==> src/rtl/calfifo_pkg.sv <==
// Shared defaults and types for the calibrator FIFO controller slice.
// Consumers import calfifo_pkg::* and override per instance where needed.
package calfifo_pkg;

  localparam int DEF_WIDTH     = 32;
  localparam int DEF_DEPTH     = 128;
  localparam int DEF_AW        = 7;
  localparam int DEF_RAM_LAT   = 2;
  localparam int DEF_AFULL_TH  = 120;
  localparam int DEF_AEMPTY_TH = 8;

  // Occupancy needs one extra bit so a completely full FIFO (DEPTH) is representable.
  typedef logic [DEF_AW:0] count_t;

endpackage

==> src/rtl/calfifo_sync_ctrl_if.sv <==
// User-side and RAM-side signal bundle of the calibrator FIFO controller.
// The controller uses the slave modport; the producer/consumer/RAM side uses master.
interface calfifo_sync_ctrl_if #(
  parameter int WIDTH = 32,
  parameter int AW    = 7
);

  logic             CLR;
  logic             WE;
  logic [WIDTH-1:0] WDATA;
  logic             RE;
  logic [WIDTH-1:0] RDATA;
  logic             RVALID;
  logic             FULL;
  logic             EMPTY;
  logic             AFULL;
  logic             AEMPTY;
  logic [AW:0]      COUNT;
  logic             WR_OVF;
  logic             RD_UNF;
  logic             RAM_WEN;
  logic [AW-1:0]    RAM_WADDR;
  logic [WIDTH-1:0] RAM_WDATA;
  logic             RAM_REN;
  logic [AW-1:0]    RAM_RADDR;
  logic [WIDTH-1:0] RAM_RDATA;

  modport slave (
    input  CLR, WE, WDATA, RE, RAM_RDATA,
    output RDATA, RVALID, FULL, EMPTY, AFULL, AEMPTY, COUNT, WR_OVF, RD_UNF,
           RAM_WEN, RAM_WADDR, RAM_WDATA, RAM_REN, RAM_RADDR
  );

  modport master (
    output CLR, WE, WDATA, RE, RAM_RDATA,
    input  RDATA, RVALID, FULL, EMPTY, AFULL, AEMPTY, COUNT, WR_OVF, RD_UNF,
           RAM_WEN, RAM_WADDR, RAM_WDATA, RAM_REN, RAM_RADDR
  );

endinterface

==> src/rtl/calfifo_rvalid_pipe.sv <==
// Valid shift register that tracks accepted RAM reads through the RAM pipeline.
// A flush or reset empties every stage so in-flight reads never surface.
module calfifo_rvalid_pipe #(
  parameter int LAT = 2
) (
  input  logic CLOCK,
  input  logic RESET_N,
  input  logic flush,
  input  logic din,
  output logic dout
);

  logic [LAT-1:0] stage;

  generate
    if (LAT == 1) begin : g_single
      always_ff @(posedge CLOCK) begin
        if (!RESET_N || flush) stage <= '0;
        else                   stage <= din;
      end
    end else begin : g_multi
      // NOTE: non-blocking assignments make every stage sample its pre-edge neighbour,
      // which is what turns this into a shift register instead of a wire.
      always_ff @(posedge CLOCK) begin
        if (!RESET_N || flush) stage <= '0;
        else                   stage <= {stage[LAT-2:0], din};
      end
    end
  endgenerate

  assign dout = stage[LAT-1];

endmodule

==> src/rtl/calfifo_sync_ctrl.sv <==
// Single-clock FIFO controller sequencing a dual-port pipelined USRAM.
// Owns pointers, occupancy, flags, sticky errors and read-valid tracking.
module calfifo_sync_ctrl
  import calfifo_pkg::*;
#(
  parameter int WIDTH     = DEF_WIDTH,
  parameter int DEPTH     = DEF_DEPTH,
  parameter int AW        = DEF_AW,
  parameter int RAM_LAT   = DEF_RAM_LAT,
  parameter int AFULL_TH  = DEF_AFULL_TH,
  parameter int AEMPTY_TH = DEF_AEMPTY_TH
) (
  input  logic                 CLOCK,
  input  logic                 RESET_N,
  calfifo_sync_ctrl_if.slave   bus
);

  localparam logic [AW:0] DEPTH_C  = (AW+1)'(DEPTH);
  localparam logic [AW:0] AFULL_C  = (AW+1)'(AFULL_TH);
  localparam logic [AW:0] AEMPTY_C = (AW+1)'(AEMPTY_TH);

  logic [AW-1:0] wptr;
  logic [AW-1:0] rptr;
  logic [AW:0]   count;
  logic [AW:0]   count_nxt;
  logic          full;
  logic          empty;
  logic          afull;
  logic          aempty;
  logic          wr_ovf;
  logic          rd_unf;
  logic          live;
  logic          wa;
  logic          ra;
  logic          valid_q;

  // Requests are ignored outright while flushing or in reset.
  assign live = RESET_N & ~bus.CLR;
  assign wa   = live & bus.WE & ~full;
  assign ra   = live & bus.RE & ~empty;

  always_comb begin
    // NOTE: default first so no path leaves count_nxt unassigned (no latch).
    count_nxt = count;
    unique case ({wa, ra})
      2'b10:   count_nxt = count + (AW+1)'(1);
      2'b01:   count_nxt = count - (AW+1)'(1);
      default: count_nxt = count;
    endcase
  end

  // Flags come from count_nxt so they change in the same cycle as COUNT.
  always_ff @(posedge CLOCK) begin
    if (!RESET_N || bus.CLR) begin
      wptr   <= '0;
      rptr   <= '0;
      count  <= '0;
      full   <= 1'b0;
      empty  <= 1'b1;
      afull  <= 1'b0;
      aempty <= 1'b1;
      wr_ovf <= 1'b0;
      rd_unf <= 1'b0;
    end else begin
      if (wa) wptr <= wptr + AW'(1);
      if (ra) rptr <= rptr + AW'(1);
      count  <= count_nxt;
      full   <= (count_nxt == DEPTH_C);
      empty  <= (count_nxt == '0);
      afull  <= (count_nxt >= AFULL_C);
      aempty <= (count_nxt <= AEMPTY_C);
      if (bus.WE && full)  wr_ovf <= 1'b1;
      if (bus.RE && empty) rd_unf <= 1'b1;
    end
  end

  calfifo_rvalid_pipe #(
    .LAT (RAM_LAT)
  ) u_rvalid_pipe (
    .CLOCK   (CLOCK),
    .RESET_N (RESET_N),
    .flush   (bus.CLR),
    .din     (ra),
    .dout    (valid_q)
  );

  // A read landing in a flush/reset cycle belongs to the discarded stream.
  assign bus.RVALID    = valid_q & live;
  assign bus.RDATA     = bus.RAM_RDATA;

  assign bus.RAM_WEN   = wa;
  assign bus.RAM_WADDR = wptr;
  assign bus.RAM_WDATA = bus.WDATA;
  assign bus.RAM_REN   = ra;
  assign bus.RAM_RADDR = rptr;

  assign bus.COUNT     = count;
  assign bus.FULL      = full;
  assign bus.EMPTY     = empty;
  assign bus.AFULL     = afull;
  assign bus.AEMPTY    = aempty;
  assign bus.WR_OVF    = wr_ovf;
  assign bus.RD_UNF    = rd_unf;

endmodule

==> src/flat_wrapper.sv <==
// flat-port wrapper written by rule: the top's interface ports become plain ports
module calfifo_sync_ctrl_flat import calfifo_pkg::*;
#(
  parameter int WIDTH     = DEF_WIDTH,
  parameter int DEPTH     = DEF_DEPTH,
  parameter int AW        = DEF_AW,
  parameter int RAM_LAT   = DEF_RAM_LAT,
  parameter int AFULL_TH  = DEF_AFULL_TH,
  parameter int AEMPTY_TH = DEF_AEMPTY_TH
)
  (CLOCK, RESET_N, bus_CLR, bus_WE, bus_WDATA, bus_RE, bus_RAM_RDATA, bus_RDATA, bus_RVALID, bus_FULL, bus_EMPTY, bus_AFULL, bus_AEMPTY, bus_COUNT, bus_WR_OVF, bus_RD_UNF, bus_RAM_WEN, bus_RAM_WADDR, bus_RAM_WDATA, bus_RAM_REN, bus_RAM_RADDR);
  calfifo_sync_ctrl_if #(.WIDTH(WIDTH), .AW(AW)) bus_i ();
  input  logic CLOCK;
  input  logic RESET_N;
  input wire logic [$bits(bus_i.CLR)-1:0] bus_CLR;
  input wire logic [$bits(bus_i.WE)-1:0] bus_WE;
  input wire logic [$bits(bus_i.WDATA)-1:0] bus_WDATA;
  input wire logic [$bits(bus_i.RE)-1:0] bus_RE;
  input wire logic [$bits(bus_i.RAM_RDATA)-1:0] bus_RAM_RDATA;
  output wire logic [$bits(bus_i.RDATA)-1:0] bus_RDATA;
  output wire logic [$bits(bus_i.RVALID)-1:0] bus_RVALID;
  output wire logic [$bits(bus_i.FULL)-1:0] bus_FULL;
  output wire logic [$bits(bus_i.EMPTY)-1:0] bus_EMPTY;
  output wire logic [$bits(bus_i.AFULL)-1:0] bus_AFULL;
  output wire logic [$bits(bus_i.AEMPTY)-1:0] bus_AEMPTY;
  output wire logic [$bits(bus_i.COUNT)-1:0] bus_COUNT;
  output wire logic [$bits(bus_i.WR_OVF)-1:0] bus_WR_OVF;
  output wire logic [$bits(bus_i.RD_UNF)-1:0] bus_RD_UNF;
  output wire logic [$bits(bus_i.RAM_WEN)-1:0] bus_RAM_WEN;
  output wire logic [$bits(bus_i.RAM_WADDR)-1:0] bus_RAM_WADDR;
  output wire logic [$bits(bus_i.RAM_WDATA)-1:0] bus_RAM_WDATA;
  output wire logic [$bits(bus_i.RAM_REN)-1:0] bus_RAM_REN;
  output wire logic [$bits(bus_i.RAM_RADDR)-1:0] bus_RAM_RADDR;
  assign bus_i.CLR = bus_CLR;
  assign bus_i.WE = bus_WE;
  assign bus_i.WDATA = bus_WDATA;
  assign bus_i.RE = bus_RE;
  assign bus_i.RAM_RDATA = bus_RAM_RDATA;
  assign bus_RDATA = bus_i.RDATA;
  assign bus_RVALID = bus_i.RVALID;
  assign bus_FULL = bus_i.FULL;
  assign bus_EMPTY = bus_i.EMPTY;
  assign bus_AFULL = bus_i.AFULL;
  assign bus_AEMPTY = bus_i.AEMPTY;
  assign bus_COUNT = bus_i.COUNT;
  assign bus_WR_OVF = bus_i.WR_OVF;
  assign bus_RD_UNF = bus_i.RD_UNF;
  assign bus_RAM_WEN = bus_i.RAM_WEN;
  assign bus_RAM_WADDR = bus_i.RAM_WADDR;
  assign bus_RAM_WDATA = bus_i.RAM_WDATA;
  assign bus_RAM_REN = bus_i.RAM_REN;
  assign bus_RAM_RADDR = bus_i.RAM_RADDR;
  calfifo_sync_ctrl #(.WIDTH(WIDTH), .DEPTH(DEPTH), .AW(AW), .RAM_LAT(RAM_LAT), .AFULL_TH(AFULL_TH), .AEMPTY_TH(AEMPTY_TH)) u_core (.CLOCK(CLOCK), .RESET_N(RESET_N), .bus(bus_i));
endmodule
==> config.mk <==
export PLATFORM = ihp-sg13g2
export DESIGN_NAME = calfifo_sync_ctrl_flat
export DESIGN_NICKNAME = d
export VERILOG_FILES = /design/src/rtl/calfifo_pkg.sv /design/src/rtl/calfifo_sync_ctrl_if.sv /design/src/rtl/calfifo_rvalid_pipe.sv /design/src/rtl/calfifo_sync_ctrl.sv /design/src/flat_wrapper.sv
export SDC_FILE = /design/constraint.sdc
export NUM_CORES = 1
export LEC_CHECK = 0
export ABC_AREA = 1
export BUFFER_PORTS_ARGS = -buffer_cell sg13g2_buf_4
export CELL_PAD_IN_SITES_DETAIL_PLACEMENT = 1
export CELL_PAD_IN_SITES_GLOBAL_PLACEMENT = 1
export CORE_MARGIN = 20
export CORE_UTILIZATION = 31
export CTS_CLUSTER_DIAMETER = 80
export DETAILED_ROUTE_END_ITERATION = 7
export PLACE_DENSITY_LB_ADDON = 0.12
export SKIP_LAST_GASP = 1
export SLEW_MARGIN = 20
export SYNTH_ARGS = -nofsm -noshare
export SYNTH_HDL_FRONTEND = slang
export SYNTH_SLANG_ARGS = --single-unit
==> constraint.sdc <==
create_clock -name CLOCK -period 4.3 [get_ports CLOCK]
set_input_delay 0.215 -clock CLOCK [delete_from_list [all_inputs] [get_ports CLOCK]]
set_output_delay 0.215 -clock CLOCK [all_outputs]
set_load 0.05 [all_outputs]
== Word level (Yosys, flattened, before mapping) ==
Index checks and enable logic that the tools add are counted.
Storage, ports and cells
  logic and storage cells: 34
  output and inout bits: 95
  input port bits: 69
  register bits: 30
Cells by class
  $lt $le $gt $ge: 2
  bitwise gates (word level): 9
  $add $sub $neg: 4
  reductions and logical operators: 5
  equality and inequality tests: 3
  mux-type cells: 1
Operator list (number)
  $pmux W8 S2: 1
  $add A7 B1 Y7 const B: 2
  $add A8 B1 Y8 const B: 1
  $eq A8 B8 Y1 const B: 1
  $ge A8 B7 Y1 const B: 1
  $le A8 B4 Y1 const B: 1
  $logic_not A8 Y1: 1
  $sub A8 B1 Y8 const B: 1
  $and A1 B1 Y1: 6
  $not A1 Y1: 3
  $eq A2 B1 Y1 const B: 1
  $eq A2 B2 Y1 const B: 1
  $logic_and A1 B1 Y1: 2
  $logic_not A1 Y1: 1
  $logic_or A1 B1 Y1: 1

== Depth between registers and ports, before layout ==
Gate-level depths: netlist of run 1.
  depth in word-level cells: 7
  gate-level depth with buffers: 17
  mapped depth without buffers: 16

== Modules after synthesis ==
A second synthesis of run 1 with hierarchy kept.
Second synthesis, totals
  cell total of the unflattened synthesis: 269
  area total of the unflattened synthesis: 3394.7 um2
Modules (own cells, without submodules)
  calfifo_sync_ctrl: cells an instance 262, seq. area each 1371.7 um2, times used 1, area each 3242.3 um2
  calfifo_rvalid_pipe: cells an instance 7, seq. area each 98.0 um2, times used 1, area each 152.4 um2

== Least setup slack after synthesis of run 1 ==
OpenSTA, ideal clock, no wires.
  kind: input-to-reg
  start: input RESET_N
  end: register u_core.empty (netlist: u_core.bus.EMPTY)
  setup time: 118 ps
  stages on the path: 14
  path slack: 2572 ps
  path buffers: 0
  data required time: 4182 ps
  data arrival time: 1611 ps
  path through: inv_4 nor2_2 inv_2 nor2_1 nand2_1 inv_1 nor2_2 inv_2 nor2_1 a21oi_1 nand3_1 nor2_1 nand3_1 nand2_1
Between the ends
  word-level cells in the longest chain between the ends: 6
  elaborated cells on any way between the ends: 11
  those cells by class: eq/ne (2); mux (1); bitwise (5); reduce/logical (3)
RTL lines
  from (decl): RTL line flat_wrapper.sv:14  | input logic RESET_N;
  $and A1 B1 Y1 (*): RTL line calfifo_sync_ctrl.sv:38  | assign live = RESET_N & ~bus.CLR;
  $and A1 B1 Y1 (*) (2 in a row): RTL line calfifo_sync_ctrl.sv:39  | assign wa = live & bus.WE & ~full;
  net bus_RAM_WEN: RTL line flat_wrapper.sv:29  | output wire logic [$bits(bus_i.RAM_WEN)-1:0] bus_RAM_WEN;
  $eq A2 B1 Y1 / $eq A2 B2 Y1 (equally long branches): RTL line calfifo_sync_ctrl.sv:45  | unique case ({wa, ra})
  $pmux W8 S2 (*): RTL line calfifo_sync_ctrl.sv:45
  $logic_not A8 Y1 (*): RTL line calfifo_sync_ctrl.sv:69  | empty <= (count_nxt == '0);
  to (signal assigned): RTL line calfifo_sync_ctrl.sv:69
  to (decl): RTL line calfifo_sync_ctrl.sv:27  | logic empty;
The timed path passes the listed nets; every way through them passes the cells marked *.
A chain may end at the register's enable or synchronous reset.

== Worst setup path after layout of run 1 ==
  start: register u_core.empty (netlist: u_core.bus.EMPTY)
  end: register u_core.empty (netlist: u_core.bus.EMPTY)
Between the ends
  word-level cells in the longest chain between the ends: 5
  elaborated cells on any way between the ends: 6
  those cells by class: eq/ne (2); mux (1); bitwise (2); reduce/logical (1)
RTL lines
  $not A1 Y1 (*): RTL line calfifo_sync_ctrl.sv:40  | assign ra = live & bus.RE & ~empty;
  $and A1 B1 Y1 (*): RTL line calfifo_sync_ctrl.sv:40
  $eq A2 B1 Y1 / $eq A2 B2 Y1 (equally long branches): RTL line calfifo_sync_ctrl.sv:45
  $pmux W8 S2 (*): RTL line calfifo_sync_ctrl.sv:45
  $logic_not A8 Y1 (*): RTL line calfifo_sync_ctrl.sv:69
Mark *: on every way between the ends. The rest lies on a longest branch, timed or not.

==> run_results.csv, run 1 <==
group,metric,value,unit
outcome,outcome,"finished clean",
global_routing,maximum_number_of_pins_on_one_net_before_global_route_repair,9,
synthesis,average_cell_area_after_synthesis,12.94,um2
timing,setup_tns,0,ns
synthesis,number_of_warnings_printed_during_yosys_synthesis,1,
timing,finalCriticalPeriod,1.760,ns
placed_design,buffer_ports.inserted,35,
timing,finalClockSkew,0.006054,ns
synthesis,area_of_the_mapped_netlist,0.003288,mm2
floorplanning,nWellTaps,0,
global_routing,groute.usage.overall,4.294,%
cts,worst_setup_hold_path_clk_slew,0.04,ns
synthesis,synth-seq-cells,30,
cts,clock_tree.buffer_depth,2,
global_routing,wire_length_of_the_first_global_routing_pass,9417,um
synthesis,netlist.top_cell.by_area,"sg13g2_dfrbpq_1",
worst_setup_path,critical_path_required,4.40,ns
layout,design.final.nets,337,
synthesis,cell_types_occupying_the_most_area_after_synthesis,"sg13g2_dfrbpq_1 45%, sg13g2_buf_1 15%, sg13g2_nor2_1 6.8%",
layout,drive_gt1_share,23.51,%
worst_setup_path,cp-start-kind,"flip-flop",
power_and_ir_drop,power.density_cell_area,150.9,mW/mm2
synthesis,synth_seq_area_share,44.70,%
worst_setup_path,reg_to_reg_startpoint,"u_core.bus.EMPTY",
global_routing,number_of_antenna_violations_at_the_first_check_in_global_routing,0,
worst_setup_path,worstPathMaxFanout,8,
placed_design,final_weighted_congestion_of_routability_driven_global_placement,0.4982,
flow_run,max_cap_violations,0,
worst_setup_path,critPathArrivalTime,1.86,ns
floorplanning,floorplan.core_area,0.01010,mm2
timing,report.final.setup_viol,0,
routing,final_antenna_net_count,0,
synthesis,ys.flop_type,"sg13g2_dfrbpq_1",
floorplanning,core.rowCount,26,
worst_setup_path,end_kind,"flip-flop",
worst_setup_path,setup.worst_path.start,"u_core.bus.EMPTY",
cts,worstSkewPairLatency,0.22,ns
global_routing,globalRoute.totalOverflow,0,
routing,vias_per_cell,5.071,
global_routing,vias_in_the_first_global_route,1527,
layout,area.growth.synth_to_final,12.47,%
layout,fillerInstances,749,
cts,cts.hold.buffers_added,0,
timing,worst_slew_pin_slew,0.1793,ns
layout,n_antenna_cell,0,
floorplanning,initial_core_util,32.57,%
timing,crit_share_post_route,40.94,%
cts,post_cts_resize_count,0,
routing,wire_per_inst,21.68,um
placed_design,placement.setup.worst_slack,2.357,ns
cts,cts_tree,"done",
routing,via_count,1359,
cts,clock_tree.root_cell,"sg13g2_buf_4",
synthesis,ys_types,22,
worst_hold_path,min_path_type,"in2reg",
timing,drv_fanout,0,
floorplanning,y_dimension_of_the_die,143.0,um
timing,hold_viol_final,0,
timing,finalMaxSlewViolations,0,
floorplanning,die_area,0.02044,mm2
cts,clock_sinks,30,
routing,route.detailed.drc,0,
synthesis,synth_most_common_cell,"sg13g2_buf_1",
worst_setup_path,timing.reg2reg.setup_slack,2.54,ns
cts,cts.repair_timing.setup_buffer_count,0,
routing,drt-pass1-iter-count,4,
power_and_ir_drop,vdd_ir_drop_max,1.224,mV
synthesis,netlist_instances,254,
cts,numCtsBuffers,9,
worst_hold_path,min-delay-start,"bus_RE",
routing,wl,5811,um
synthesis,synthTopCellsByCount,"66 x sg13g2_buf_1, 31 x sg13g2_nor2_1, 30 x sg13g2_dfrbpq_1",
placed_design,hpwlAfterDp,4646,um
routing,iter_0_drt_violations,51,
floorplanning,i_o_pin_cnt,164,
worst_setup_path,critPathKind,"reg2reg",
timing,max_clock_freq,568.1,MHz
power_and_ir_drop,static-leakage-power,391.5,nW
timing,timing.final.ws_setup,2.540,ns
synthesis,synth_top_area_share,44.70,%
timing,setup_repair_after_global_routing_missed_its_margin,"no",
floorplanning,floorplan.die.width,143.0,um
cts,cts-htree-levels,3,
timing,slew_headroom,92.85,%
==> power breakdown <==
part	total, mW	internal (mW)	switching (mW)
Sequential	0.380	0.379	0.00180
Combinational	0.0298	0.00959	0.0202
Clock	0.148	0.0778	0.0695
Total	0.558	0.466	0.0915
==> worst paths after layout <==
| path | cells after the start | endpoint |
|---|---|---|
| max | 15 | u_core.bus.EMPTY |
| min | 3 | u_core.bus.RD_UNF |
| max reg2reg | 15 | u_core.bus.EMPTY |
| min reg2reg | 1 | u_core.u_rvalid_pipe.stage[1] |
==> registers in the layout, indices dropped and copies added (netlist names) <==
| signal | flops |
|---|---|
| u_core.bus.FULL | 1 |
| u_core.bus.WR_OVF | 1 |
| u_core.bus.AFULL | 1 |
| u_core.bus.RD_UNF | 1 |
| u_core.bus.RAM_RADDR | 7 |
| u_core.bus.COUNT | 8 |
| u_core.u_rvalid_pipe.stage | 2 |
| u_core.bus.EMPTY | 1 |
| u_core.bus.RAM_WADDR | 7 |
| u_core.bus.AEMPTY | 1 |
==> kinds of logic after synthesis <==
| family | share of synthesized area [%] |
|---|---|
| other cells | 0.2208 |
| flops | 44.70 |
| simple gates | 25.66 |
| compound gates | 4.581 |
| xor+xnor | 4.857 |
| buf+inv | 19.98 |
==> critical path, stage by stage (launching register included) <==
cell,delay [ns]
sg13g2_dfrbpq_1,0.21
sg13g2_nor2_1,0.15
sg13g2_nand3_1,0.19
sg13g2_buf_1,0.20
sg13g2_nor2_2,0.10
sg13g2_a21oi_2,0.07
sg13g2_nand2_2,0.06
sg13g2_nand2_2,0.05
sg13g2_nand2_2,0.04
sg13g2_nand3_1,0.09
sg13g2_nand2_1,0.07
sg13g2_nand2_2,0.05
sg13g2_nand2_2,0.03
sg13g2_xor2_1,0.16
sg13g2_nand3_1,0.12
sg13g2_nand2_1,0.05
==> through the flow <==
stage / instance area, um2 / util [%] / power, mW / hold slack, ns / std cells
CTS: 3698 / 36.63 / 0.5661 / 0.1746 / 268
global placement: 3556 / 35.23 / 0.4150 / 0.2476 / 257
detailed placement: 3556 / 35.23 / 0.4147 / 0.2507 / 257
global route: 3698 / 36.63 / 0.5820 / 0.1652 / 268
finish: 3698 / 36.63 / 0.5579 / 0.1833 / 268
floorplan: 3498 / - / 0.4662 / 0.2464 / 283
==> cell type report <==
type / count / area [um2] / area share, %
clock inverter: 2 / 10.89 / 0.2944
timing repair buffer: 41 / 551.6 / 14.92
inverter: 27 / 163.3 / 4.416
multi-input combinational: 129 / 1154 / 31.21
sequential: 30 / 1470 / 39.74
clock buffer: 9 / 130.6 / 3.533
tie: 30 / 217.7 / 5.888
==> per-layer routing <==
metal   vias to the layer above  global-route usage [%]  routed length (um)
Metal3                       20                   7.362                2741
Metal1                      742                       -                   -
Metal4                        0                  0.2084                  69
Metal5                        -                       0                   0
Metal2                      597                   9.910                3000
==> cell usage in the layout (no fill, tap or decap), types with 4 or more instances in the layout <==
cell              n
sg13g2_buf_4     44
sg13g2_nor2_1    31
sg13g2_dfrbpq_1  30
sg13g2_tiehi     30
sg13g2_nand2_1   28
sg13g2_inv_1     24
sg13g2_nand3_1   11
sg13g2_nor3_1    10
sg13g2_a21oi_1    8
sg13g2_nand2_2    7
sg13g2_o21ai_1    7
sg13g2_xnor2_1    7
sg13g2_buf_1      6
sg13g2_nor2_2     5
sg13g2_nor2b_1    5
sg13g2_xor2_1     4
Note: power is estimated with default switching activity, not from simulation.
==> inputs of run 2 (changes only) <==
--- a/config.mk
+++ b/config.mk
@@ -5,12 +5,12 @@
 export SDC_FILE = /design/constraint.sdc
 export NUM_CORES = 1
 export LEC_CHECK = 0
-export ABC_AREA = 1
+export ABC_AREA = 0
 export BUFFER_PORTS_ARGS = -buffer_cell sg13g2_buf_4
 export CELL_PAD_IN_SITES_DETAIL_PLACEMENT = 1
 export CELL_PAD_IN_SITES_GLOBAL_PLACEMENT = 1
 export CORE_MARGIN = 20
-export CORE_UTILIZATION = 31
+export CORE_UTILIZATION = 29
 export CTS_CLUSTER_DIAMETER = 80
 export DETAILED_ROUTE_END_ITERATION = 7
 export PLACE_DENSITY_LB_ADDON = 0.12
==> constraint.sdc (replaced) <==
create_clock -name CLOCK -period 1.8 [get_ports CLOCK]
set_input_delay 0.09 -clock CLOCK [delete_from_list [all_inputs] [get_ports CLOCK]]
set_output_delay 0.09 -clock CLOCK [all_outputs]
set_load 0.05 [all_outputs]
==> run 2 against run 1 <==
Net effect:
- sequential share of layout area decreased by 1.2 points
- design area up 3.2%
- combinational power up 100%
- hold slack got worse by 0.12 ns
- highest routed layer unchanged
- largest cell class unchanged
- clock power rose by 140%
- critical path depth down 9
- synthesized cell count is 4.3% lower
==> run_results.csv, run 2 <==
group,metric,value,unit
worst_setup_path,end_kind,"flip-flop",
timing,setup_repair_after_global_routing_missed_its_margin,"no",
timing,finalCriticalPeriod,1.492,ns
global_routing,groute.usage.overall,4.340,%
placed_design,buffer_ports.inserted,35,
timing,setup_tns,0,ns
synthesis,netlist.top_cell.by_area,"sg13g2_dfrbpq_1",
cts,clock_tree.root_cell,"sg13g2_buf_4",
routing,drt-pass1-iter-count,4,
power_and_ir_drop,power.density_cell_area,344.1,mW/mm2
cts,worst_setup_hold_path_clk_slew,0.04,ns
worst_setup_path,critical_path_required,1.90,ns
power_and_ir_drop,clock_power_share,26.6,%
floorplanning,floorplan.die.width,148.4,um
routing,final_antenna_net_count,0,
floorplanning,die_area,0.02203,mm2
timing,max_clock_freq,670.3,MHz
power_and_ir_drop,share_of_total_power_consumed_by_net_switching,15.77,%
cts,post_cts_resize_count,0,
routing,route.detailed.drc,0,
cts,cts-htree-levels,3,
flow_run,max_cap_violations,0,
power_and_ir_drop,power.net_switching,0.2071,mW
synthesis,synth_most_common_cell,"sg13g2_buf_1",
synthesis,synth_seq_area_share,43.11,%
floorplanning,core.rowCount,27,
global_routing,number_of_antenna_violations_at_the_first_check_in_global_routing,0,
global_routing,maximum_number_of_pins_on_one_net_before_global_route_repair,9,
layout,drive_gt1_share,18.68,%
global_routing,globalRoute.totalOverflow,0,
floorplanning,i_o_pin_cnt,164,
timing,report.final.setup_viol,0,
layout,leading_cell_type_in_the_layout_fill_and_taps_excluded,"sg13g2_buf_4",
power_and_ir_drop,power_frac_seq,68.8,%
timing,worst_slew_pin_slew,0.4046,ns
layout,design.final.nets,326,
cts,cts.repair_timing.setup_buffer_count,0,
synthesis,synthTopCellsByCount,"70 x sg13g2_buf_1, 30 x sg13g2_dfrbpq_1, 30 x sg13g2_nor2_1",
worst_setup_path,slowest_stage,"sg13g2_nor2b_1",
power_and_ir_drop,vdd_ir_drop_max,2.440,mV
cts,cts_tree,"done",
floorplanning,floorplan.core_area,0.01102,mm2
placed_design,final_weighted_congestion_of_routability_driven_global_placement,0.4966,
outcome,outcome,"finished clean",
worst_setup_path,crit_path_cell_trace,"nor2b_1 -> nand3_1 -> a21o_1 -> a221oi_1 -> or2_1 -> o21ai_1",
floorplanning,initial_core_util,30.93,%
worst_setup_path,cp-start-kind,"flip-flop",
synthesis,netlist_instances,243,
routing,via_count,1421,
layout,area.growth.synth_to_final,11.97,%
power_and_ir_drop,p_int,1.106,mW
worst_setup_path,worstPathMaxFanout,8,
power_and_ir_drop,p_comb_share,4.5,%
synthesis,synth_top_area_share,43.11,%
worst_setup_path,worstPathBufferInverterCount,0,
routing,iter_0_drt_violations,58,
synthesis,cell_types_occupying_the_most_area_after_synthesis,"sg13g2_dfrbpq_1 43%, sg13g2_buf_1 15%, sg13g2_nor2_1 6.4%",
timing,finalMaxSlewViolations,0,
synthesis,average_cell_area_after_synthesis,14.03,um2
routing,vias_per_cell,5.529,
worst_setup_path,crit_path_max_incr_delay,0.33,ns
placed_design,hpwlAfterDp,5044,um
timing,crit_share_post_route,82.88,%
worst_hold_path,min_path_type,"in2reg",
cts,worstSkewPairLatency,0.22,ns
layout,layout_common_cells,"44 x sg13g2_buf_4, 30 x sg13g2_nor2_1, 30 x sg13g2_dfrbpq_1, 30 x sg13g2_tiehi",
routing,wl,6358,um
synthesis,synth-seq-cells,30,
cts,clock_tree.buffer_depth,2,
synthesis,number_of_warnings_printed_during_yosys_synthesis,1,
timing,fin_worst_hold_slack,0.05885,ns
timing,finalClockSkew,0.008383,ns
worst_setup_path,critPathKind,"reg2reg",
timing,hold_viol_final,0,
global_routing,vias_in_the_first_global_route,1595,
worst_setup_path,critical-path-top-delay-family,"simple AND/OR/NAND/NOR gates",
floorplanning,nWellTaps,0,
synthesis,ys_types,33,
cts,clock_sinks,30,
floorplanning,y_dimension_of_the_die,148.4,um
synthesis,ys.flop_type,"sg13g2_dfrbpq_1",
layout,n_antenna_cell,0,
cts,cts.hold.buffers_added,0,
power_and_ir_drop,static-leakage-power,443.8,nW
cts,numCtsBuffers,9,
layout,largest_register_ff_count,8,
worst_setup_path,critPathArrivalTime,1.59,ns
synthesis,area_of_the_mapped_netlist,0.003409,mm2
timing,slew_headroom,83.86,%
timing,drv_fanout,0,
routing,wire_per_inst,24.74,um
global_routing,wire_length_of_the_first_global_routing_pass,10190,um
-- run 2: cell count changes after synthesis, moves of 5 or more --
cell | previous run | this run
sg13g2_xor2_1 | 4 | 9
sg13g2_inv_1 | 22 | 5
sg13g2_nand2_2 | 7 | 0
sg13g2_and2_1 | 1 | 9
sg13g2_nor2_2 | 5 | 0
sg13g2_nand2_1 | 28 | 10
-- run 2: power by group through the flow --
stage          clock network [mW]  logic (mW)  registers [mW]
2_1_floorplan                   0       0.181           0.920
3_3_place_gp                    0      0.0610           0.914
3_5_place_dp                    0      0.0601           0.914
4_1_cts                     0.373      0.0604           0.903
5_1_grt                     0.398      0.0670           0.903
6_report                    0.350      0.0597           0.904
-- run 2: final timing paths --
| check | start | endpoint | slack [ns] | depth (start not counted) |
|---|---|---|---|---|
| worst max-delay path | u_core.bus.EMPTY | u_core.bus.AFULL | 0.31 | 6 |
| worst max register to register | u_core.bus.EMPTY | u_core.bus.AFULL | 0.31 | 6 |
| worst min register to register | u_core.u_rvalid_pipe.stage[0] | u_core.u_rvalid_pipe.stage[1] | 0.28 | 1 |
| worst min-delay path | bus_RE | u_core.bus.RD_UNF | 0.06 | 3 |
-- run 2: final cells by class --
cell class,count,area [um2]
sequential,30,1470
tie,30,217.7
inverter,5,27.22
timing repair buffer,46,587.9
fill,814,7205
clock buffer,9,130.6
clock inverter,2,10.89
multi-input combinational,135,1374
-- run 2: worst register-to-register path: stages, from the launching register on --
cell,delay (ns)
sg13g2_dfrbpq_1,0.19
sg13g2_nor2b_1,0.33
sg13g2_nand3_1,0.31
sg13g2_a21o_1,0.16
sg13g2_a221oi_1,0.19
sg13g2_or2_1,0.14
sg13g2_o21ai_1,0.05
-- run 2: cell families after synthesis --
kind of cell	after synthesis	synth area share (%)
buffers and inverters	77	16.39
and+or+nand+nor	91	24.32
muxes	1	0.5322
DFF	30	43.11
xor gates and xnor gates	20	8.515
other	1	0.2129
AOI/OAI and AO/OA	23	6.915
-- run 2: per-layer routing --
metal   wire length [um]  global-route usage (%)  vias up
Metal3              3077                   7.150       19
Metal2              3191                   10.47      643
Metal1                 -                       -      759
Metal4                89                  0.1480        0
Metal5                 0                       0        -
-- run 2: through the flow --
stage,utilization [%],instances,worst slack [ns],instance area [um2],total power [mW]
2_1_floorplan,-,272,0.4062,3620,1.101
3_3_place_gp,33.35,246,0.3861,3676,0.9749
3_5_place_dp,33.35,246,0.3319,3676,0.9741
4_1_cts,34.63,257,0.3189,3818,1.337
5_1_grt,34.63,257,0.1791,3818,1.368
6_report,34.63,257,0.3081,3818,1.314
==> inputs of run 3 (changes only) <==
--- a/config.mk
+++ b/config.mk
@@ -5,12 +5,12 @@
 export SDC_FILE = /design/constraint.sdc
 export NUM_CORES = 1
 export LEC_CHECK = 0
-export ABC_AREA = 0
+export ABC_AREA = 1
 export BUFFER_PORTS_ARGS = -buffer_cell sg13g2_buf_4
 export CELL_PAD_IN_SITES_DETAIL_PLACEMENT = 1
 export CELL_PAD_IN_SITES_GLOBAL_PLACEMENT = 1
 export CORE_MARGIN = 20
-export CORE_UTILIZATION = 29
+export CORE_UTILIZATION = 28
 export CTS_CLUSTER_DIAMETER = 80
 export DETAILED_ROUTE_END_ITERATION = 7
 export PLACE_DENSITY_LB_ADDON = 0.12
==> constraint.sdc (replaced) <==
create_clock -name CLOCK -period 1.4 [get_ports CLOCK]
set_input_delay 0.07 -clock CLOCK [delete_from_list [all_inputs] [get_ports CLOCK]]
set_output_delay 0.07 -clock CLOCK [all_outputs]
set_load 0.05 [all_outputs]
==> run 3 against run 2 <==
Net effect:
- worst setup slack got worse by 0.42 ns
- via count up 6.3%
- wire length is 5.1% higher
- the flow now finishes with violations (negative setup slack)
- largest power group unchanged
- design area rose by 9.4%
- sequential cell count is the same
- non-clock buffer count is 39 higher
- power rose by 36%
- maximum frequency shrank 1.6%
- combinational power grew 93%
- first-iteration DRC count is 10% lower
- count of clock-buffer cells in the layout grew 5
==> run_results.csv, run 3 (synthesized netlist as in run 1, its figures left out) <==
group,metric,value,unit
outcome,outcome,"finished, violations left",
routing,final_antenna_net_count,0,
worst_hold_path,min-delay-start,"bus_RE",
cts,worstSkewPairLatency,0.22,ns
layout,post-route-cell-area,0.004175,mm2
routing,drt-pass1-iter-count,4,
timing,drv_fanout,0,
worst_setup_path,end_kind,"flip-flop",
global_routing,groute.usage.overall,4.274,%
routing,vias_per_cell,4.763,
placed_design,final_weighted_congestion_of_routability_driven_global_placement,0.5113,
timing,crit_share_post_route,108.3,%
worst_setup_path,reg_to_reg_startpoint,"u_core.bus.FULL",
layout,fillerInstances,828,
worst_setup_path,timing.reg2reg.setup_slack,-0.12,ns
layout,utilization_after_layout,37.88,%
power_and_ir_drop,design_power_total,1.789,mW
timing,max_clock_freq,659.4,MHz
timing,fin_worst_hold_slack,0.03566,ns
cts,clock_tree.buffer_depth,2,
cts,worst_setup_hold_path_clk_slew,0.04,ns
routing,route.detailed.drc,0,
floorplanning,floorplan.die.width,148.4,um
timing,finalClockSkew,0.004089,ns
timing,timing.final.ws_setup,-0.1166,ns
global_routing,maximum_number_of_pins_on_one_net_before_global_route_repair,9,
timing,report.final.setup_viol,5,
worst_setup_path,critical_path_required,1.50,ns
global_routing,vias_in_the_first_global_route,1682,
floorplanning,die_area,0.02201,mm2
worst_hold_path,min_delay_path_depth,3,
cts,cts-htree-levels,3,
layout,drive_gt1_share,29.65,%
placed_design,hpwlAfterDp,5176,um
routing,iter_0_drt_violations,52,
placed_design,buffer_ports.inserted,35,
layout,largest_register_ff_count,8,
timing,setup_repair_after_global_routing_missed_its_margin,"yes",
timing,finalMaxSlewViolations,0,
layout,area.growth.synth_to_final,26.99,%
flow_run,max_cap_violations,0,
worst_hold_path,min_path_type,"in2reg",
placed_design,placed_cells,285,
cts,numCtsBuffers,9,
timing,slew_headroom,92.37,%
cts,cts.hold.buffers_added,0,
layout,leading_cell_type_in_the_layout_fill_and_taps_excluded,"sg13g2_buf_1",
cts,cts_tree,"done",
global_routing,globalRoute.totalOverflow,0,
layout,layout_common_cells,"50 x sg13g2_buf_1, 44 x sg13g2_buf_4, 30 x sg13g2_tiehi, 28 x sg13g2_dfrbpq_1, 25 x sg13g2_nor2_1",
timing,worst_slew_pin_slew,0.1913,ns
worst_setup_path,crit_path_cell_trace,"inv_2 -> nand2_2 -> nand3_1 -> buf_2 -> nand2_2 -> buf_1 -> buf_1 -> nand2b_1 -> xnor2_1 -> a21oi_2 -> nand3_1 -> nor2_1 -> nand3_1 -> nand2_1",
routing,via_count,1510,
power_and_ir_drop,vdd_ir_drop_max,3.794,mV
routing,wl,6683,um
power_and_ir_drop,static-leakage-power,418.9,nW
outcome,violated_checks,"negative setup slack",
timing,finalCriticalPeriod,1.517,ns
floorplanning,initial_core_util,29.83,%
global_routing,number_of_antenna_violations_at_the_first_check_in_global_routing,0,
floorplanning,i_o_pin_cnt,164,
worst_setup_path,worstPathMaxFanout,3,
placed_design,dpl-instance-area,0.003805,mm2
routing,wire_per_inst,21.08,um
layout,non_filler_cells_in_the_finished_layout,317,
cts,clock_tree.root_cell,"sg13g2_buf_4",
timing,hold_viol_final,0,
worst_setup_path,endpoint_of_the_worst_slack_reg_to_reg_timing_path,"u_core.bus.EMPTY",
power_and_ir_drop,power.density_cell_area,428.5,mW/mm2
floorplanning,nWellTaps,0,
floorplanning,core.rowCount,27,
worst_setup_path,r2r.worst_path.cells,14,
layout,design.final.nets,381,
placed_design,placement.setup.worst_slack,-0.1284,ns
global_routing,wire_length_of_the_first_global_routing_pass,10200,um
worst_setup_path,critical-path-top-cell-by-count,"sg13g2_nand3_1",
floorplanning,y_dimension_of_the_die,148.4,um
worst_hold_path,hold_end,"u_core.bus.RD_UNF",
worst_setup_path,critPathArrivalTime,1.62,ns
worst_setup_path,crit_path_max_incr_delay,0.19,ns
worst_setup_path,cp-start-kind,"flip-flop",
layout,n_antenna_cell,0,
cts,clock_sinks,30,
timing,setup_tns,-0.4223,ns
worst_setup_path,critPathKind,"reg2reg",
floorplanning,floorplan.core_area,0.01102,mm2
worst_setup_path,slowest_stage,"sg13g2_dfrbpq_2",
-- run 3: cell count changes in the layout (fill, tap and decap cells not counted), moves of 6 or more --
cell	before	now
sg13g2_a21oi_1	9	3
sg13g2_a21oi_2	0	6
sg13g2_and2_1	9	1
sg13g2_buf_1	11	50
sg13g2_inv_1	7	23
sg13g2_nand2_1	10	18
sg13g2_nand2_2	0	17
sg13g2_nor2_2	0	11
-- run 3: power breakdown --
group          internal [mW]  switching (mW)
logic                 0.0428          0.0720
registers               1.16         0.00513
clock network          0.279           0.226
-- run 3: per-layer routing --
layer | routed length [um] | vias up | track usage (%)
Metal5 | 0 | - | 0
Metal2 | 3512 | 657 | 9.637
Metal1 | - | 835 | -
Metal4 | 47 | 0 | 0.1698
Metal3 | 3124 | 18 | 7.535
-- run 3: area by class of cell --
cell class | count | area [um2] | share of cell area (%)
flip-flops and latches | 30 | 1473 | 35.29
multi-input cells | 129 | 1246 | 29.86
repair buffers | 85 | 894.5 | 21.43
tie cells | 30 | 217.7 | 5.215
clock buffers | 14 | 166.9 | 3.998
inverters | 27 | 165.1 | 3.955
clock inverters | 2 | 10.89 | 0.2608
-- run 3: worst max path at each step --
| stage | from | endpoint | slack [ns] | depth (start not counted) |
|---|---|---|---|---|
| after CTS | u_core.bus.EMPTY | u_core.bus.EMPTY | -0.10 | 14 |
| after global routing | u_core.bus.EMPTY | u_core.bus.AFULL | -0.29 | 14 |
| final | u_core.bus.FULL | u_core.bus.EMPTY | -0.12 | 14 |
| after global placement | bus_RE | u_core.bus.EMPTY | -0.10 | 17 |
| after detailed placement | bus_RE | u_core.bus.EMPTY | -0.13 | 17 |
| after floorplan | u_core.bus.EMPTY | u_core.bus.AEMPTY | -0.02 | 15 |
-- run 3: worst max-delay path: cells and delay by family (launching register included) --
family,cells,cell delay (ns)
AO/OA/AOI/OAI,1,0.08
AND/OR/NAND/NOR,8,0.72
XOR/XNOR,1,0.11
buffers and inverters,4,0.29
flip-flops,1,0.19
-- run 3: timing repair --
action / CTS / global route
setup buffers: 13 / 5
endpoints found under the setup margin: 6 / 11
resized for setup: 4 / 16
pin swaps: 7 / 9
